**src/rtl/ifu_fetch.sv**
```systemverilog
// rtl/ifu_fetch.sv - instruction fetch stage: fetch PC, one outstanding imem read, IF/ID handshake
// Optional feature macro: YSYX_22040931_IFU_BYPASS_EN presents a response in the cycle it arrives.
module ifu_fetch #(
  parameter logic [63:0] RESET_PC = 64'h8000_0000
) (
  input  logic        clock,
  input  logic        reset,
  input  logic        redirect_valid,
  input  logic [63:0] redirect_pc,
  output logic        imem_req_valid,
  input  logic        imem_req_ready,
  output logic [63:0] imem_addr,
  input  logic        imem_resp_valid,
  input  logic [31:0] imem_resp_data,
  output logic        pc_valid,
  input  logic        if_ready,
  output logic [63:0] IF_pc,
  output logic [31:0] IF_instr
);

  localparam logic [31:0] NOP = 32'h0000_0013;

  typedef enum logic [1:0] {S_REQ, S_WAIT, S_HOLD} state_t;

  state_t      state;
  logic [63:0] pc;
  logic [63:0] if_pc_q;
  logic [31:0] if_instr_q;
  logic        drop;
  logic        req_valid_q;
  logic        hold_valid_q;
  logic        req_fire;
  logic [63:0] target;
  logic [63:0] pc_next_seq;

  assign req_fire    = req_valid_q & imem_req_ready;
  assign target      = {redirect_pc[63:2], 2'b00};
  assign pc_next_seq = pc + 64'd4;

`ifdef YSYX_22040931_IFU_BYPASS_EN
  logic resp_hit;
  assign resp_hit = (state == S_WAIT) & imem_resp_valid & ~drop & ~redirect_valid;
`endif

  always_ff @(posedge clock) begin
    if (reset) begin
      state        <= S_REQ;
      pc           <= RESET_PC;
      drop         <= 1'b0;
      req_valid_q  <= 1'b0;
      hold_valid_q <= 1'b0;
      if_pc_q      <= 64'd0;
      if_instr_q   <= NOP;
    end else begin
      case (state)
        S_REQ: begin
          if (redirect_valid) pc <= target;
          if (req_fire) begin
            state       <= S_WAIT;
            req_valid_q <= 1'b0;
            drop        <= redirect_valid;
          end else begin
            req_valid_q <= 1'b1;
          end
        end
        S_WAIT: begin
          // A response meeting a redirect (or an owed drop) is the one owed; consume it
          // here rather than waiting for a second response that will never come.
          if (imem_resp_valid && (drop || redirect_valid)) begin
            if (redirect_valid) pc <= target;
            drop        <= 1'b0;
            state       <= S_REQ;
            req_valid_q <= 1'b1;
          end else if (redirect_valid) begin
            pc   <= target;
            drop <= 1'b1;
          end else if (imem_resp_valid) begin
`ifdef YSYX_22040931_IFU_BYPASS_EN
            if (if_ready) begin
              pc          <= pc_next_seq;
              state       <= S_REQ;
              req_valid_q <= 1'b1;
            end else begin
              if_pc_q      <= pc;
              if_instr_q   <= imem_resp_data;
              hold_valid_q <= 1'b1;
              state        <= S_HOLD;
            end
`else
            if_pc_q      <= pc;
            if_instr_q   <= imem_resp_data;
            hold_valid_q <= 1'b1;
            state        <= S_HOLD;
`endif
          end
        end
        S_HOLD: begin
          if (redirect_valid) begin
            pc           <= target;
            hold_valid_q <= 1'b0;
            state        <= S_REQ;
            req_valid_q  <= 1'b1;
          end else if (if_ready) begin
            pc           <= pc_next_seq;
            hold_valid_q <= 1'b0;
            state        <= S_REQ;
            req_valid_q  <= 1'b1;
          end
        end
        default: begin
          state        <= S_REQ;
          hold_valid_q <= 1'b0;
          req_valid_q  <= 1'b1;
        end
      endcase
    end
  end

  assign imem_req_valid = req_valid_q;
  assign imem_addr      = pc;

`ifdef YSYX_22040931_IFU_BYPASS_EN
  assign pc_valid = (hold_valid_q | resp_hit) & ~redirect_valid;
  assign IF_pc    = resp_hit ? pc : if_pc_q;
  assign IF_instr = resp_hit ? imem_resp_data : if_instr_q;
`else
  assign pc_valid = hold_valid_q & ~redirect_valid;
  assign IF_pc    = if_pc_q;
  assign IF_instr = if_instr_q;
`endif

endmodule

```
**config.mk**
```make
export PLATFORM = ihp-sg13g2
export DESIGN_NAME = ifu_fetch
export DESIGN_NICKNAME = d
export VERILOG_FILES = /design/src/rtl/ifu_fetch.sv
export SDC_FILE = /design/constraint.sdc
export NUM_CORES = 1
export LEC_CHECK = 0
export ABC_AREA = 1
export BUFFER_PORTS_ARGS = -buffer_cell sg13g2_buf_2
export CAP_MARGIN = 20
export CORE_MARGIN = 20
export CORE_UTILIZATION = 50
export CTS_CLUSTER_SIZE = 6
export DETAILED_ROUTE_END_ITERATION = 10
export GPL_TIMING_DRIVEN = 0
export PLACE_DENSITY = 0.81
export SLEW_MARGIN = 20
export SYNTH_ARGS = -nofsm -noshare
export SYNTH_HDL_FRONTEND = slang
export SYNTH_SLANG_ARGS = --single-unit
export TNS_END_PERCENT = 5
```
**constraint.sdc**
```tcl
create_clock -name clock -period 3.3 [get_ports clock]
set_input_delay 0.66 -clock clock [delete_from_list [all_inputs] [get_ports clock]]
set_output_delay 0.66 -clock clock [all_outputs]
set_load 0.02 [all_outputs]
```
==> results of run 1 <==
-- how the worst min path moves through the flow --
stage                             from            to  slack, ps  depth (start not counted)
final                      IF_instr[4]   IF_instr[4]        310                          2
after global placement     IF_instr[0]   IF_instr[0]        290                          2
after floorplan           hold_valid_q  hold_valid_q        280                          2
after global routing       IF_instr[0]   IF_instr[0]        330                          2
after detailed placement   IF_instr[4]   IF_instr[4]        300                          2
after CTS                  IF_instr[4]   IF_instr[4]        310                          2
-- Yosys cell counts (3+ instances only) --
master,n
xnor2_1,30
a221oi_1,9
nor2b_1,4
nor2_1,27
inv_2,6
buf_1,66
nand2_1,100
nand2b_1,16
a21oi_2,3
dfrbpq_1,161
nand3_1,18
nand4_1,12
nor3_2,10
inv_1,124
o21ai_1,167
nand2_2,9
a21oi_1,176
buf_8,8
a21o_1,34
nor3_1,16
nor2_2,6
-- metrics by stage --
step / instances / hold slack (ps) / cell area [um^2]
after floorplan: 1179 / 281 / 16600
after global placement: 1435 / 292 / 19000
after detailed placement: 1499 / 296 / 19400
after CTS: 1549 / 306 / 20900
after global routing: 1549 / 329 / 20900
final: 1549 / 306 / 20900
-- kinds of logic (layout without fill, tap and decap cells) --
logic type / after synthesis / count (layout) / synth area share (%)
xor gates and xnor gates: 30 / 30 / 2.82
buffers and inverters: 207 / 577 / 9.23
and+or+nand+nor: 225 / 225 / 12.6
other: 2 / 165 / 0.0939
AOI/OAI and AO/OA: 391 / 391 / 24.2
DFF: 161 / 161 / 51.0
-- cell type report --
class | instances | area share (%)
sequential | 161 | 37.7
multi-input combinational | 646 | 29.3
timing repair buffer | 320 | 13.3
clock buffer | 49 | 7.18
tie | 165 | 5.72
inverter | 131 | 3.48
buffer | 76 | 3.33
clock inverter | 1 | 0.0260
-- power breakdown --
part	internal, mW	switching, mW	total, mW
Combinational	0.126	0.216	0.342
Sequential	2.71	0.0382	2.75
Clock	1.44	0.663	2.10
-- tightest hold or removal path, delay by kind of cell (launching register included) --
kind	cells	cell delay [ps]
buffers and inverters	1	30
AO/OA/AOI/OAI	1	60
flip-flops	1	170
-- per-layer routing --
metal | global-route usage [%] | up-vias | wire length (um) | part of all wire (%)
Metal1 | - | 4442 | - | -
Metal2 | 31.2 | 4079 | 22900 | 51
Metal3 | 20.2 | 273 | 20100 | 45
Metal4 | 0.804 | 0 | 2110 | 4.7
Metal5 | 0 | - | 0 | 0
-- flip-flops by register name (all words and copies together) (netlist names) --
name            flops
IF_instr           32
IF_pc              62
drop                1
hold_valid_q        1
imem_addr          62
imem_req_valid      1
state               2
==> summary.txt, run 1 <==
Timing
  – Max-fanout violation count: 1
  – Min cycle time layout: 2880 ps
  – Final worst path period share: 87.2%
  – Max Freq: 348 MHz
  – Worst slew pin tran: just over 400 ps
  – PnR worst setup slack: 423 ps
  – Clk_skew: 7.07 ps
  – Worst rel slew slack: 83.9%
  – Slew Limit Fails: 0
  – Final setup fails: 0
  – Post-route setup TNS: 0 ps
  – RSZ-0062 raised after global routing: false
  – Hold Violations, Final: 0

Worst setup path
  – Family with the most delay on the worst path: buffers and inverters
  – WP depth: 17
  – CP Capture Type: flop
  – Req. time, crit path: 3530 ps
  – Critical Path, Cell by Cell: buf_2 > nor2_1 > buf_1 > buf_1 > inv_1 > nor3_1 > inv_1 > nand4_1 > nor2_1 > buf_1 > buf_1 > buf_1 > buf_1 > buf_1 > buf_1 > a21oi_1 > o21ai_1
  – CP bufs+invs: 11
  – Flop-to-flop setup slack: 540 ps
  – Reg2reg path depth: 17
  – FF-to-FF Start: state[1]
  – CP startpoint kind: input pin
  – Worst EP arrival: 3110 ps
  – CP endpoint: IF_instr[4]
  – Crit path largest cell delay: 300 ps
  – CP max-delay cell: buf_1
  – R2r endpoint: IF_instr[4]
  – CP Class: input pin to flop
  – Most frequent cell on the critical path: buf_1
  – CP startpoint: redirect_valid
  – Worst-path fanout max: 8

Global routing
  – First-pass GRT wire length: 65,800 um
  – Total track usage: 12.7%
  – Initial antenna violation count: 0
  – Global route overflow: 0
  – Number of global-route vias before repair: 8,802
  – Largest net degree at the start of global routing: 17

Finish
  – Multi-input gate area: 6130 um^2
  – Most common cell after layout, fill and taps aside: buf_2
  – Core Util, Final: 70.3%
  – Antenna Diode Count: 0
  – Growth of design area from synthesis to finish: 35.5%
  – Register area: about 7900 um^2
  – Fin nets: 1,652
  – Fillers: 1,459
  – Share of layout cells above drive strength 1: 22.7%
  – Most frequent cells in the layout: buf_2 (256), a21oi_1 (176), o21ai_1 (167), dfrbpq_1 (161), tiehi (161)

Detailed routing
  – Total number of vias: 8,794
  – Drt first pass iters: 5
  – Residual DRC: 0
  – Initial DRC Count: just over 500
  – Final wirelength: 45,200 um
  – DRT antenna net count: 0
  – WL/cell: 29.2 um
  – Avg Vias per Cell: 5.68

Floorplan
  – Initial Util: 51.9%
  – Die area: 46,600 um^2
  – Die Span Y: 216 um
  – Io pins: 264
  – Row count: 45
  – N_taps: 0
  – Core area: 29,800 um^2
  – Die width: between 200 and 250 um

Power
  – Power per cell area: approximately 250 nW/um^2
  – Leak pwr: 681 nW
  – Total power: 5.19 mW
  – VDD IR max: 7090 uV

Synthesis
  – Library cells used by synthesis: 32
  – Area contributors post-synth: dfrbpq_1 (51%), a21oi_1 (10%), o21ai_1 (9.8%), nand2_1 (4.7%), inv_1 (4.4%)
  – Post-synth top area cell: dfrbpq_1
  – Syn avg cell area: 15.2 um^2
  – Post-synthesis sequential area ratio: 51.0%
  – Synth Cell Area: 15,500 um^2
  – Top cell type's share of synthesized area: between 50% and 60%
  – Synth Instances: 1,016
  – Post-synth top flop: dfrbpq_1
  – Synth warn: 1
  – Yosys reg bits: 161

CTS
  – Clock sinks: approximately 160
  – Setup Buffers After CTS: 0
  – Clk slew on worst S/H paths: 20 ps
  – CTS tree: built
  – # H-tree levels: 5
  – Clock tree buffer depth: 3
  – Number of CTS-inserted buffers: 49
  – Worst-Skew Late Latency: roughly 370 ps
  – Hold-fix buffers, CTS: 0
  – Post_cts resized: 0
  – Root Buffer: buf_8

Placed design
  – RD Place Congestion: a little under 0.6
  – Dpl ws: 25.3 ps
  – Post-DP HPWL: 36,600 um
  – PortBufs: 256

Outcome
  – Run status: finished with violations
  – Failing checks: fanout limit

Min path
  – Hold crit path type: flop to flop

Run
  – # Max-Cap Violations: 0
No activity file was read; power rests on OpenSTA's default activity.
==> run 2, diff against run 1 <==
==> constraint.sdc (replaced) <==
create_clock -name clock -period 3.3 [get_ports clock]
set_input_delay 0.825 -clock clock [delete_from_list [all_inputs] [get_ports clock]]
set_output_delay 0.825 -clock clock [all_outputs]
set_load 0.02 [all_outputs]
==> run 2 against run 1 <==
Effect of this change:
- the run still ends with fanout limit unresolved
- flip-flop and latch count unchanged
- clock power about the same
- register-to-register slack better by 40 ps
- critical path type unchanged
- critical endpoint unchanged
- total power barely moved
- final cell count is the same
- core utilization hardly changed
- sequential power about the same
- non-clock buffer count unchanged
- via count barely moved
- combinational power hardly changed
- setup slack worse by 47 ps
==> summary.txt, run 2 (synthesis results as in run 1) <==
Outcome
  – Run status: finished with violations (unchanged)
  – Failing checks: fanout limit (unchanged)

Finish
  – Growth of design area from synthesis to finish: 35.5% (about the same)
  – Final cell count without fillers: 1,549 (unchanged)
  – Antenna Diode Count: 0 (unchanged)
  – Register area: 7890 um^2 (unchanged)
  – Most common cell after layout, fill and taps aside: buf_2 (unchanged)
  – Post-layout instance area: 20,900 um^2 (about the same)
  – Share of layout cells above drive strength 1: 22.8% (was 22.7%)
  – Fin nets: 1,652 (unchanged)
  – Most frequent cells in the layout: buf_2 (257), a21oi_1 (176), o21ai_1 (167), dfrbpq_1 (161), tiehi (161) (was buf_2 (256), a21oi_1 (176), o21ai_1 (167), dfrbpq_1 (161), tiehi (161))
  – Fillers: 1,461 (was 1,459)
  – Multi-input gate area: 6130 um^2 (unchanged)

Worst setup path
  – R2r endpoint: imem_addr[63] (was IF_instr[4])
  – Worst EP arrival: 3160 ps (was 3110 ps)
  – CP Class: input pin to flop (unchanged)
  – Reg2reg path depth: 18 (was 17)
  – Flop-to-flop setup slack: 580 ps (was 540 ps)
  – Worst-path fanout max: 8 (unchanged)
  – CP startpoint kind: input pin (unchanged)
  – Req. time, crit path: 3530 ps (about the same)
  – Crit path largest cell delay: 280 ps (was 300 ps)
  – CP Capture Type: flop (unchanged)
  – CP endpoint: IF_instr[4] (unchanged)
  – Most frequent cell on the critical path: buf_1 (unchanged)
  – CP startpoint: redirect_valid (unchanged)
  – Critical Path, Cell by Cell: buf_2 > nor2_1 > buf_1 > buf_1 > inv_1 > nor3_1 > inv_1 > nand4_1 > nor2_1 > buf_1 > buf_2 > buf_1 > buf_1 > buf_1 > buf_1 > a21oi_1 > o21ai_1 (was buf_2 > nor2_1 > buf_1 > buf_1 > inv_1 > nor3_1 > inv_1 > nand4_1 > nor2_1 > buf_1 > buf_1 > buf_1 > buf_1 > buf_1 > buf_1 > a21oi_1 > o21ai_1)
  – FF-to-FF Start: imem_addr[3] (was state[1])
  – CP max-delay cell: buf_1 (unchanged)

Timing
  – Max-fanout violation count: 1 (unchanged)
  – Final worst path period share: 88.6% (was 87.2%)
  – Max Freq: 342 MHz (was 348 MHz)
  – Min cycle time layout: 2920 ps (was 2880 ps)
  – Final setup fails: 0 (unchanged)
  – RSZ-0062 raised after global routing: false (unchanged)
  – Hold slack: 306 ps (about the same)
  – PnR worst setup slack: 377 ps (was 423 ps)
  – Worst rel slew slack: 83.9% (unchanged)
  – Hold Violations, Final: 0 (unchanged)
  – Slew Limit Fails: 0 (unchanged)
  – Clk_skew: 7.07 ps (about the same)
  – Worst slew pin tran: 404 ps (about the same)

Floorplan
  – N_taps: 0 (unchanged)
  – Core area: 29,800 um^2 (unchanged)
  – Die width: 216 um (unchanged)
  – Die area: 46,600 um^2 (unchanged)
  – Io pins: 264 (unchanged)
  – Row count: 45 (unchanged)
  – Initial Util: 51.9% (unchanged)
  – Die Span Y: 216 um (unchanged)

Global routing
  – First-pass GRT wire length: 65,800 um (unchanged)
  – Number of global-route vias before repair: 8,802 (unchanged)
  – Global route overflow: 0 (unchanged)
  – Largest net degree at the start of global routing: 17 (unchanged)
  – Initial antenna violation count: 0 (unchanged)
  – Total track usage: 12.7% (unchanged)
  – Metal4 Usage GRT: 0.804% (unchanged)
  – GRT Metal2 Usage: 31.2% (unchanged)
  – GRT busiest layer: Metal2 (unchanged)
  – Metal3 Use GR: 20.2% (unchanged)

Power
  – Leak pwr: 681 nW (about the same)
  – Power per cell area: 248 nW/um^2 (about the same)
  – VDD IR max: 7090 uV (about the same)
  – Total power: 5.19 mW (about the same)

CTS
  – Clock sinks: 161 (unchanged)
  – Number of CTS-inserted buffers: 49 (unchanged)
  – Setup Buffers After CTS: 0 (unchanged)
  – Clk slew on worst S/H paths: 20 ps (about the same)
  – Worst-Skew Late Latency: 370 ps (about the same)
  – Root Buffer: buf_8 (unchanged)
  – Clock tree buffer depth: 3 (unchanged)
  – # H-tree levels: 5 (unchanged)
  – CTS tree: built (unchanged)

Placed design
  – PortBufs: 256 (unchanged)
  – Post-DP HPWL: 36,600 um (unchanged)
  – RD Place Congestion: 0.579 (unchanged)
  – Dpl ws: -140 ps (was 25.3 ps)
  – Dpl cell area: 19,400 um^2 (unchanged)
  – Placed insts: 1,499 (unchanged)

Detailed routing
  – WL Metal4: 2140 um (was 2110 um)
  – Metal3 wire len: 20,200 um (was 20,100 um)
  – Initial DRC Count: 506 (was 518)
  – Total number of vias: 8,798 (was 8,794)
  – Residual DRC: 0 (unchanged)
  – WL/cell: 29.2 um (about the same)
  – Metal2 wire length: 22,900 um (about the same)
  – Final wirelength: 45,200 um (about the same)
  – DRT antenna net count: 0 (unchanged)
  – Avg Vias per Cell: 5.68 (about the same)
  – Drt first pass iters: 5 (unchanged)

Min path
  – Hold crit path type: flop to flop (unchanged)

Run
  – # Max-Cap Violations: 0 (unchanged)
[run 2: cell count changes in the layout (fill, tap and decap cells not counted)]
cell   before  now
buf_1     130  129
buf_2     256  257
[run 2: area by class of cell]
type / instances / area share, %
Timing Repair Buffer: 320 / 13.3
Sequential cell: 161 / 37.7
Multi-Input combinational cell: 646 / 29.3
Clock buffer: 49 / 7.18
Clock inverter: 1 / 0.0260
Tie cell: 165 / 5.72
Buffer: 76 / 3.33
Inverter: 131 / 3.48
[run 2: timing repair]
action / in CTS / in global routing
hold buffers: 0 / 0
resized for setup: 0 / 1
endpoints found under the setup margin: 0 / 4
[run 2: worst min path at each step]
stage / startpoint / end / slack (ps) / cells past startpoint
after floorplan: hold_valid_q / hold_valid_q / 280 / 2
after global placement: IF_instr[0] / IF_instr[0] / 290 / 2
after detailed placement: IF_instr[4] / IF_instr[4] / 300 / 2
after CTS: IF_instr[4] / IF_instr[4] / 310 / 2
after global routing: IF_instr[0] / IF_instr[0] / 330 / 2
final: IF_instr[4] / IF_instr[4] / 310 / 2
[run 2: stage by stage]
step / utilization (%) / setup TNS, ps
2_1_floorplan: - / 0
3_3_place_gp: 63.6 / 0
3_5_place_dp: 65.2 / -1470
4_1_cts: 70.3 / 0
5_1_grt: 70.3 / 0
6_report: 70.3 / 0
[run 2: power by group]
group          switching [mW]  internal, mW
registers              0.0382          2.71
logic                   0.216         0.126
clock network           0.663          1.44
total                   0.917          4.28
[run 2: layer usage]
layer / share of wire (%) / vias up
Metal3: 45 / 273
Metal1: - / 4441
Metal4: 4.7 / 0
Metal5: 0 / -
Metal2: 51 / 4084
[run 2: worst max-delay path: cells and delay by family]
kind / cells / cell delay, ps
AND/OR/NAND/NOR: 4 / 340
buffers and inverters: 11 / 1810
AO/OA/AOI/OAI: 2 / 180
==> run 3, diff against run 2 <==
--- a/config.mk
+++ b/config.mk
@@ -5,7 +5,6 @@
 export SDC_FILE = /design/constraint.sdc
 export NUM_CORES = 1
 export LEC_CHECK = 0
-export ABC_AREA = 1
 export BUFFER_PORTS_ARGS = -buffer_cell sg13g2_buf_2
 export CAP_MARGIN = 20
 export CORE_MARGIN = 20
@@ -13,7 +12,7 @@
 export CTS_CLUSTER_SIZE = 6
 export DETAILED_ROUTE_END_ITERATION = 10
 export GPL_TIMING_DRIVEN = 0
-export PLACE_DENSITY = 0.81
+export PLACE_DENSITY = 0.8
 export SLEW_MARGIN = 20
 export SYNTH_ARGS = -nofsm -noshare
 export SYNTH_HDL_FRONTEND = slang
==> run 3 against run 2 <==
Effect of this change:
- the run still ends with fanout limit unresolved
- clock-buffer cell count unchanged
- combinational power up 3%
- first-iteration DRC count up 55%
- die area up 3.3%
- largest cell class unchanged
- largest power group unchanged
==> summary.txt, run 3 <==
CTS
  – Worst-Skew Late Latency: 380 ps (was 370 ps)
  – Number of CTS-inserted buffers: 49 (unchanged)
  – Clk slew on worst S/H paths: 30 ps (was 20 ps)
  – # H-tree levels: 5 (unchanged)
  – Root Buffer: buf_8 (unchanged)
  – Hold-fix buffers, CTS: 0 (unchanged)
  – Clock sinks: 161 (unchanged)
  – Post_cts resized: 0 (unchanged)
  – Clock tree buffer depth: 3 (unchanged)
  – CTS tree: built (unchanged)
  – Setup Buffers After CTS: 0 (unchanged)

Worst setup path
  – Worst-path fanout max: 8 (unchanged)
  – CP Class: input pin to flop (unchanged)
  – Critical Path, Cell by Cell: buf_2 > buf_1 > a21oi_1 > nor2_1 > buf_2 > buf_1 > buf_1 > buf_1 > buf_1 > nor2_1 > nor4_1 (was buf_2 > nor2_1 > buf_1 > buf_1 > inv_1 > nor3_1 > inv_1 > nand4_1 > nor2_1 > buf_1 > buf_2 > buf_1 > buf_1 > buf_1 > buf_1 > a21oi_1 > o21ai_1)
  – CP max-delay cell: buf_1 (unchanged)
  – CP Capture Type: flop (unchanged)
  – Req. time, crit path: 3500 ps (was 3530 ps)
  – Worst EP arrival: 2510 ps (was 3160 ps)
  – Flop-to-flop setup slack: 1160 ps (was 580 ps)
  – Most frequent cell on the critical path: buf_1 (unchanged)
  – CP startpoint kind: input pin (unchanged)
  – Crit path largest cell delay: 280 ps (about the same)

Finish
  – Antenna Diode Count: 0 (unchanged)
  – Fillers: 1,567 (was 1,461)
  – Most frequent cells in the layout: buf_2 (274), nand2_1 (238), buf_1 (172), dfrbpq_1 (161), tiehi (161) (was buf_2 (257), a21oi_1 (176), o21ai_1 (167), dfrbpq_1 (161), tiehi (161))
  – Growth of design area from synthesis to finish: 34.4% (was 35.5%)
  – Share of layout cells above drive strength 1: 20.8% (was 22.8%)
  – Fin nets: 1,731 (was 1,652)
  – Most common cell after layout, fill and taps aside: buf_2 (unchanged)
  – Final cell count without fillers: 1,628 (was 1,549)

Floorplan
  – Die Span Y: 219 um (was 216 um)
  – Die width: 219 um (was 216 um)
  – Die area: 48,100 um^2 (was 46,600 um^2)
  – Io pins: 264 (unchanged)
  – Core area: 31,100 um^2 (was 29,800 um^2)
  – Row count: 46 (was 45)
  – Initial Util: 51.7% (was 51.9%)
  – N_taps: 0 (unchanged)

Timing
  – Max-fanout violation count: 1 (unchanged)
  – Hold Violations, Final: 0 (unchanged)
  – Min cycle time layout: 2300 ps (was 2920 ps)
  – PnR worst setup slack: 996 ps (was 377 ps)
  – Final setup fails: 0 (unchanged)
  – Max Freq: 434 MHz (was 342 MHz)
  – Slew Limit Fails: 0 (unchanged)
  – Worst rel slew slack: 78.7% (was 83.9%)
  – Post-route setup TNS: 0 ps (unchanged)
  – Worst slew pin tran: 533 ps (was 404 ps)
  – Clk_skew: 10.1 ps (was 7.07 ps)
  – RSZ-0062 raised after global routing: false (unchanged)
  – Final worst path period share: 69.8% (was 88.6%)
  – Hold slack: 295 ps (was 306 ps)

Synthesis
  – Post-synth top flop: dfrbpq_1 (unchanged)
  – Top cell type's share of synthesized area: 49.0% (was 51.0%)
  – Area contributors post-synth: dfrbpq_1 (49%), nand2_1 (11%), a21oi_1 (8.1%), buf_1 (4.5%), o21ai_1 (4.2%) (was dfrbpq_1 (51%), a21oi_1 (10%), o21ai_1 (9.8%), nand2_1 (4.7%), inv_1 (4.4%))
  – Synth top cells by count: nand2_1 (238), dfrbpq_1 (161), a21oi_1 (144) (was a21oi_1 (176), o21ai_1 (167), dfrbpq_1 (161))
  – Synth Instances: 1,088 (was 1,016)
  – Library cells used by synthesis: 33 (was 32)
  – Yosys reg bits: 161 (unchanged)
  – Syn avg cell area: 14.8 um^2 (was 15.2 um^2)
  – Synth Cell Area: 16,100 um^2 (was 15,500 um^2)
  – Post-synthesis sequential area ratio: 49.0% (was 51.0%)
  – Post-synth top area cell: dfrbpq_1 (unchanged)
  – Top-count cell post-synth: nand2_1 (was a21oi_1)
  – Synth warn: 1 (unchanged)

Global routing
  – Initial antenna violation count: 0 (unchanged)
  – Total track usage: 13.7% (was 12.7%)
  – First-pass GRT wire length: 72,600 um (was 65,800 um)
  – Number of global-route vias before repair: 9,517 (was 8,802)
  – Global route overflow: 0 (unchanged)
  – Largest net degree at the start of global routing: 17 (unchanged)

Detailed routing
  – Residual DRC: 0 (unchanged)
  – Drt first pass iters: 5 (unchanged)
  – Final wirelength: 50,300 um (was 45,200 um)
  – WL/cell: 30.9 um (was 29.2 um)
  – Avg Vias per Cell: 6.03 (was 5.68)
  – Total number of vias: 9,814 (was 8,798)
  – Initial DRC Count: 786 (was 506)
  – DRT antenna net count: 0 (unchanged)

Power
  – Total power: 5.20 mW (was 5.19 mW)
  – Power per cell area: 240 nW/um^2 (was 248 nW/um^2)
  – VDD IR max: 9100 uV (was 7090 uV)
  – Leak pwr: 714 nW (was 681 nW)

Placed design
  – Dpl ws: 685 ps (was -140 ps)
  – PortBufs: 255 (was 256)
  – RD Place Congestion: 0.580 (was 0.579)
  – Placed insts: 1,578 (was 1,499)
  – Post-DP HPWL: 40,600 um (was 36,600 um)

Outcome
  – Failing checks: fanout limit (unchanged)
  – Run status: finished with violations (unchanged)

Run
  – # Max-Cap Violations: 0 (unchanged)

Min path
  – Hold crit path type: flop to flop (unchanged)
-- run 3: cell count changes after synthesis, moves of 27 or more --
cell / delta
nand2_1: +138
a21oi_1: -32
xnor2_1: -30
o21ai_1: -93
nand3_1: +32
a22oi_1: +27
inv_1: -103
buf_1: +34
-- run 3: logic make-up (layout without fill, tap and decap cells) --
| family | count (synthesis) | in the layout | share of synthesized area, % |
|---|---|---|---|
| multiplexers | 8 | 8 | 0.902 |
| AO/OA/AOI/OAI | 273 | 273 | 16.5 |
| AND/OR/NAND/NOR | 495 | 495 | 26.3 |
| flip-flops | 161 | 161 | 49.0 |
| buffers and inverters | 149 | 526 | 7.22 |
| other | 2 | 165 | 0.0902 |
-- run 3: routing by layer --
layer / GRT usage [%] / wire length (um) / vias to the layer above
Metal5: 0 / 164 / -
Metal1: - / - / 4792
Metal2: 33.2 / 23600 / 4458
Metal4: 1.26 / 4190 / 21
Metal3: 21.6 / 22400 / 543
-- run 3: final cells by class --
type                       count  area (um^2)  share of cell area (%)
sequential                   161         7890                    36.5
multi-input combinational    776         7030                    32.5
timing repair buffer         327         2840                    13.1
clock buffer                  49         1500                    6.96
tie                          165         1200                    5.54
buffer                       128         1050                    4.84
inverter                      21          114                   0.529
clock inverter                 1         5.44                  0.0252
-- run 3: power breakdown --
group	internal, mW	switching (mW)	total [mW]
clock network	1.44	0.664	2.10
logic	0.125	0.228	0.353
registers	2.70	0.0368	2.74
-- run 3: final timing paths --
path	start	end	cells after the start
hold reg to reg	IF_pc[46]	IF_pc[46]	2
setup / recovery	redirect_valid	imem_addr[12]	11
hold / removal	IF_pc[46]	IF_pc[46]	2
setup reg to reg	state[1]	imem_addr[12]	12
-- run 3: worst max-delay path, delay by kind of cell --
family | cells | cell delay (ps)
buf+inv | 7 | 1210
compound gates | 1 | 110
simple gates | 3 | 370
-- run 3: metrics by stage --
step | utilization, % | cell area (um^2)
2_1_floorplan | - | 17300
3_3_place_gp | 62.9 | 19600
3_5_place_dp | 64.6 | 20100
4_1_cts | 69.5 | 21600
5_1_grt | 69.5 | 21600
6_report | 69.5 | 21600
